--- src/rtl/ddc_fs4_cic.sv ---
// fs/4 quadrature mixer into a 3-stage CIC decimator per channel; a pair is strobed 6 cycles after a frame's last sample.
// Define DDC_OUT_SAT_EN to saturate (and flag) out-of-range results; otherwise they wrap to OUT_W bits.
module ddc_fs4_cic #(
   parameter int IN_W         = 10,
   parameter int OUT_W        = 12,
   parameter int MAX_DEC_LOG2 = 8
) (
   input  logic                    adc_clk,
   input  logic                    rst,
   input  logic [IN_W-1:0]         adc_data,
   input  logic                    adc_or,
   input  logic                    enable,
   input  logic [3:0]              dec_log2,
   input  logic [2:0]              gain,
   input  logic                    ovf_clr,
   output logic signed [OUT_W-1:0] i_out,
   output logic signed [OUT_W-1:0] q_out,
   output logic                    out_valid,
   output logic                    ovf
);
   localparam int X_W   = IN_W + 1;
   localparam int ACC_W = IN_W + 1 + 3*MAX_DEC_LOG2;
   localparam int SH_W  = $clog2(3*MAX_DEC_LOG2 + 8);
`ifdef DDC_OUT_SAT_EN
   localparam logic signed [ACC_W-1:0] OUT_MAX = ACC_W'(2**(OUT_W-1) - 1);
   localparam logic signed [ACC_W-1:0] OUT_MIN = ~OUT_MAX;
`endif

   logic                    enable_d;
   logic [3:0]              dec_r, dec_eff;
   logic [2:0]              gain_r;
   logic [1:0]              p, x_ph;
   logic [MAX_DEC_LOG2-1:0] cnt, cnt_max;
   logic                    frame_end;
   logic signed [X_W-1:0]   x_r;
   logic signed [X_W-1:0]   mix [2];
   logic [4:0]              last_sr;
   logic                    comb_vld;
   logic signed [ACC_W-1:0] int1 [2], int2 [2], int3 [2];
   logic signed [ACC_W-1:0] d1 [2], d2 [2], d3 [2];
   logic signed [ACC_W-1:0] c1 [2], c2 [2], c3 [2], c3_r [2];
   logic signed [ACC_W-1:0] shifted [2];
   logic signed [OUT_W-1:0] res [2];
   logic [SH_W-1:0]         dec3, g, sh;
   logic                    clip;

   // On the rising cycle of enable the new setting must already govern the first sample's frame count.
   always_comb begin
      dec_eff = dec_r;
      if (enable && !enable_d) begin
         if (dec_log2 == 4'd0)
            dec_eff = 4'd1;
         else if (int'(dec_log2) > MAX_DEC_LOG2)
            dec_eff = 4'(MAX_DEC_LOG2);
         else
            dec_eff = dec_log2;
      end
      cnt_max   = MAX_DEC_LOG2'((32'd1 << dec_eff) - 32'd1);
      frame_end = (cnt == cnt_max);
   end

   always_ff @(posedge adc_clk or negedge rst) begin
      if (!rst) begin
         enable_d <= 1'b0;
         dec_r    <= 4'd1;
         gain_r   <= '0;
      end else begin
         enable_d <= enable;
         if (enable && !enable_d) begin
            dec_r  <= dec_eff;
            gain_r <= gain;
         end
      end
   end

   always_comb begin
      for (int ch = 0; ch < 2; ch++) begin
         c1[ch] = int3[ch] - d1[ch];
         c2[ch] = c1[ch] - d2[ch];
         c3[ch] = c2[ch] - d3[ch];
      end
   end

   // last_sr carries the frame-end tag alongside capture, mixer and the three integrator stages.
   always_ff @(posedge adc_clk or negedge rst) begin
      if (!rst) begin
         p <= '0; cnt <= '0; x_r <= '0; x_ph <= '0; last_sr <= '0; comb_vld <= 1'b0;
         for (int ch = 0; ch < 2; ch++) begin
            mix[ch]  <= '0; int1[ch] <= '0; int2[ch] <= '0; int3[ch] <= '0;
            d1[ch]   <= '0; d2[ch]   <= '0; d3[ch]   <= '0; c3_r[ch] <= '0;
         end
      end else if (!enable) begin
         p <= '0; cnt <= '0; x_r <= '0; x_ph <= '0; last_sr <= '0; comb_vld <= 1'b0;
         for (int ch = 0; ch < 2; ch++) begin
            mix[ch]  <= '0; int1[ch] <= '0; int2[ch] <= '0; int3[ch] <= '0;
            d1[ch]   <= '0; d2[ch]   <= '0; d3[ch]   <= '0; c3_r[ch] <= '0;
         end
      end else begin
         p        <= p + 2'd1;
         cnt      <= frame_end ? '0 : cnt + MAX_DEC_LOG2'(1);
         x_r      <= {{2{~adc_data[IN_W-1]}}, adc_data[IN_W-2:0]};
         x_ph     <= p;
         last_sr  <= {last_sr[3:0], frame_end};
         comb_vld <= last_sr[4];
         case (x_ph)
            2'd0:    begin mix[0] <= x_r;  mix[1] <= '0;   end
            2'd1:    begin mix[0] <= '0;   mix[1] <= -x_r; end
            2'd2:    begin mix[0] <= -x_r; mix[1] <= '0;   end
            default: begin mix[0] <= '0;   mix[1] <= x_r;  end
         endcase
         for (int ch = 0; ch < 2; ch++) begin
            int1[ch] <= int1[ch] + {{(ACC_W-X_W){mix[ch][X_W-1]}}, mix[ch]};
            int2[ch] <= int2[ch] + int1[ch];
            int3[ch] <= int3[ch] + int2[ch];
            if (last_sr[4]) begin
               d1[ch]   <= int3[ch];
               d2[ch]   <= c1[ch];
               d3[ch]   <= c2[ch];
               c3_r[ch] <= c3[ch];
            end
         end
      end
   end

   // Gain is applied by shifting right less, never by shifting left past the CIC growth.
   always_comb begin
      dec3 = SH_W'(3 * int'(dec_r));
      g    = (SH_W'(gain_r) > dec3) ? dec3 : SH_W'(gain_r);
      sh   = dec3 - g;
      clip = 1'b0;
      for (int ch = 0; ch < 2; ch++) begin
         shifted[ch] = c3_r[ch] >>> sh;
`ifdef DDC_OUT_SAT_EN
         if (shifted[ch] > OUT_MAX) begin
            res[ch] = OUT_MAX[OUT_W-1:0];
            clip    = 1'b1;
         end else if (shifted[ch] < OUT_MIN) begin
            res[ch] = OUT_MIN[OUT_W-1:0];
            clip    = 1'b1;
         end else begin
            res[ch] = OUT_W'(shifted[ch]);
         end
`else
         res[ch] = OUT_W'(shifted[ch]);
`endif
      end
   end

   always_ff @(posedge adc_clk or negedge rst) begin
      if (!rst) begin
         i_out     <= '0;
         q_out     <= '0;
         out_valid <= 1'b0;
         ovf       <= 1'b0;
      end else begin
         out_valid <= enable && comb_vld;
         if (enable && comb_vld) begin
            i_out <= res[0];
            q_out <= res[1];
         end
         if (enable && (adc_or || (comb_vld && clip)))
            ovf <= 1'b1;
         else if (ovf_clr)
            ovf <= 1'b0;
      end
   end
endmodule
--- config.mk ---
export PLATFORM = ihp-sg13g2
export DESIGN_NAME = ddc_fs4_cic
export DESIGN_NICKNAME = d
export VERILOG_FILES = /design/src/rtl/ddc_fs4_cic.sv
export SDC_FILE = /design/constraint.sdc
export NUM_CORES = 2
export LEC_CHECK = 0
export BUFFER_PORTS_ARGS = -buffer_cell sg13g2_buf_2
export CORE_MARGIN = 20
export CORE_UTILIZATION = 40
export DETAILED_ROUTE_END_ITERATION = 7
export PLACE_DENSITY = 0.54
export RECOVER_POWER = 100
export SYNTH_ARGS = -nofsm -noshare
export SYNTH_HDL_FRONTEND = slang
export SYNTH_SLANG_ARGS = --single-unit
--- constraint.sdc ---
create_clock -name adc_clk -period 11.2 [get_ports adc_clk]
set_input_delay 1.12 -clock adc_clk [delete_from_list [all_inputs] [get_ports adc_clk]]
set_output_delay 1.12 -clock adc_clk [all_outputs]
set_load 0.01 [all_outputs]
==> impl_metrics.tcl <==
set metrics [dict create \
    wl_metal2_um 74900 \
    drt_iter0_drc 1545 \
    worstPathArrival_ns 6.36 \
    boundaryPins 48 \
    cts_resized 0 \
    yosysUniqueCellTypes 35 \
    drv_cap 0 \
    initial_core_util 0.403 \
    power_leakage_nw 8150 \
    dr_wl_metal4_um 1720 \
    grt_max_degree 17 \
    fin_tns_setup_ns 0 \
    drt_first_pass_iters 5 \
    syn_area_per_cell_um2 13.4 \
    grt_pass1_wl_um 239000 \
    synth_compound_area_frac 0.144 \
    setup_ws_ns 5.07 \
    cpPeakStageDelay_ns 0.54 \
    power_mw 6.89 \
    num_vias 38300 \
    drc 0 \
    die_x_um 501 \
    final_nets 6076 \
    coreArea_um2 211000 \
    ys_seq_area_frac 0.331 \
    synth_mux_area_frac 0.0547 \
    numPlacedInstances 5963 \
    drv_fanout 1 \
    p_per_area_nw_per_um2 80.3 \
    yosysWarnings 1 \
    hold_path_class "flop to flop" \
    crit_path_top_delay_cell "a221oi_1" \
    drive_gt1_frac 0.0206 \
    globalplace.congestion 0.473 \
    synth-simple-area-share 0.250 \
    design_area_um2 85800 \
    startpoint_type "flop" \
    maxSlewViolCount 0 \
    dieArea_um2 251000 \
    worstSetupPathType "flop to flop" \
    hpwl_um 114000 \
    rsz0062_at_grt "no" \
    num-fill-cells 13218 \
    global_route.usage.total 0.0747 \
    dr_wl_metal3_um 70600 \
    cts_buffer_depth 3 \
    post-cts-setup-buffers 0 \
    h-tree-depth 4 \
    finalCritPeriodShare 0.547 \
    cts.clk_slew.worst_paths_ns 0.03 \
    hold_violations 0 \
    n_antenna_cell 0 \
    final_cells 6061 \
    synthesis.area_um2 84900 \
    violations "fanout limit" \
    tightest_slew_ns 0.639 \
    fin_crit_ns 6.13 \
    cts_root_buf "buf_16" \
    syn_to_final_growth_pct 1.09 \
    worstPathMaxFanout 8 \
    outcome "finished, violations left" \
    num_rows 121 \
    mostFrequentLayoutCell "nor2_1" \
    cts_made_buffers 89 \
    grt_overflow 0 \
    required_ns 11.43 \
    n_tap_cell 0 \
    io_buffers 47 \
    vdd_drop_max_uv 2050 \
    cts.sinks 574 \
    wl_um 147000 \
    layout_common_cells "nor2_1 (759), nand2_1 (668), dfrbpq_1 (574), xnor2_1 (541), a21oi_1 (475)" \
    syn_inst 6328 \
    slew_headroom 0.745 \
    synthXorXnorAreaFrac 0.123 \
    max_freq_ghz 0.163 \
    vias_per_cell 6.32 \
    end_kind "flop" \
    ant_nets 0 \
    ys_ff_latch 574 \
    insertion_delay_ns 0.36 \
    cts_tree "done" \
    post_drt_wl_per_cell_um 24.3 \
    dpl_cell_area_um2 81500 \
    synth_nets 6350 \
    finalSetupViolCount 0 \
    die_y_um 501 \
    antenna_found_initial 0 \
    grt_pass1_vias 39303 \
    pre_cts_slack_ns 5.26 \
    synth_comb_area_leader "simple AND/OR/NAND/NOR gates" \
    holdBufCountCts 0 \
    skew_ns 0.0183 \
]
## cell type report
type,count,area [um2],share of cell area
inverters,250,1360,0.0159
clock buffers,97,4400,0.0513
multi-input cells,4665,48400,0.564
flip-flops and latches,574,28100,0.328
clock inverters,1,7.26,0.0000846
repair buffers,474,3470,0.0405
## power by group
part           total (mW)  internal [mW]  switching, mW
combinational        1.96          0.858           1.10
clock                1.92           1.26          0.658
sequential           3.00           2.91         0.0953
total                6.89           5.02           1.86
## stage by stage
stage | hold WS, ns | utilization
detailed placement | 0.252 | 0.387
global placement | 0.253 | 0.387
floorplan | 0.249 | -
finish | 0.255 | 0.407
CTS | 0.252 | 0.408
global route | 0.268 | 0.407
## cell usage after synthesis
library cell	instances	area share
nor2_1	759	0.065
buf_1	689	0.059
nand2_1	668	0.057
dfrbpq_1	574	0.33
xnor2_1	541	0.093
a21oi_1	472	0.050
o21ai_1	450	0.048
inv_1	249	0.016
nand3_1	180	0.019
xor2_1	178	0.030
nor3_1	167	0.018
and2_1	159	0.017
mux2_1	151	0.032
nand2b_1	125	0.013
a221oi_1	111	0.019
nor2b_1	105	0.011
a21o_1	102	0.015
or2_1	97	0.010
a22oi_1	81	0.010
buf_2	80	0.0086
nor4_1	64	0.0082
nand4_1	59	0.0076
buf_4	58	0.0099
mux4_1	50	0.022
or3_1	32	0.0048
and3_1	31	0.0046
nand3b_1	23	0.0034
and4_1	21	0.0036
or4_1	19	0.0033
buf_8	12	0.0033
nor4_2	10	0.0026
a21oi_2	6	0.0010
nor3_2	3	0.00058
inv_2	1	0.000086
nor2b_2	1	0.00015
## critical path: cells and delay by family (launching register included)
family | cells | cell delay [ns]
compound gates | 10 | 1.89
xor+xnor | 2 | 0.25
buf+inv | 2 | 0.30
flops | 1 | 0.20
mux | 1 | 0.32
simple gates | 16 | 3.04
## routing by layer
| layer | track usage | vias up | part of all wire |
|---|---|---|---|
| Metal1 | - | 20751 | - |
| Metal2 | 0.168 | 17166 | 0.51 |
| Metal3 | 0.133 | 376 | 0.48 |
| Metal4 | 0.0000660 | 7 | 0.012 |
| Metal5 | 0 | - | 0.00037 |
## sequential cells by signal (all words and copies together), names as in the netlist, 3 cells and up
signal and flops:
c3_r 70, cnt 8, d1 70, d2 70, d3 70, dec_r 4, gain_r 3, i_out 12
int1 70, int2 70, int3 70, last_sr 5, mix 22, q_out 12, x_r 10
## worst paths after layout
kind                                  from         end  slack (ns)  cells past startpoint
min in group asynchronous              rst    int2[34]        1.18                      1
worst min register to register  last_sr[0]  last_sr[1]        0.26                      1
worst min-delay path            last_sr[0]  last_sr[1]        0.26                      1
worst max-delay path              int3[37]    c3_r[69]        5.07                     31
worst max register to register    int3[37]    c3_r[69]        5.07                     31
max in group asynchronous              rst      d1[44]        8.28                      7
## cells by family (layout without fill, tap and decap cells)
| logic type | Yosys count | in the layout |
|---|---|---|
| simple gates | 2523 | 2523 |
| compound gates | 1222 | 1222 |
| buf+inv | 1089 | 822 |
| xor+xnor | 719 | 719 |
| flops | 574 | 574 |
| mux | 201 | 201 |
No activity file was read; power rests on OpenSTA's default activity.
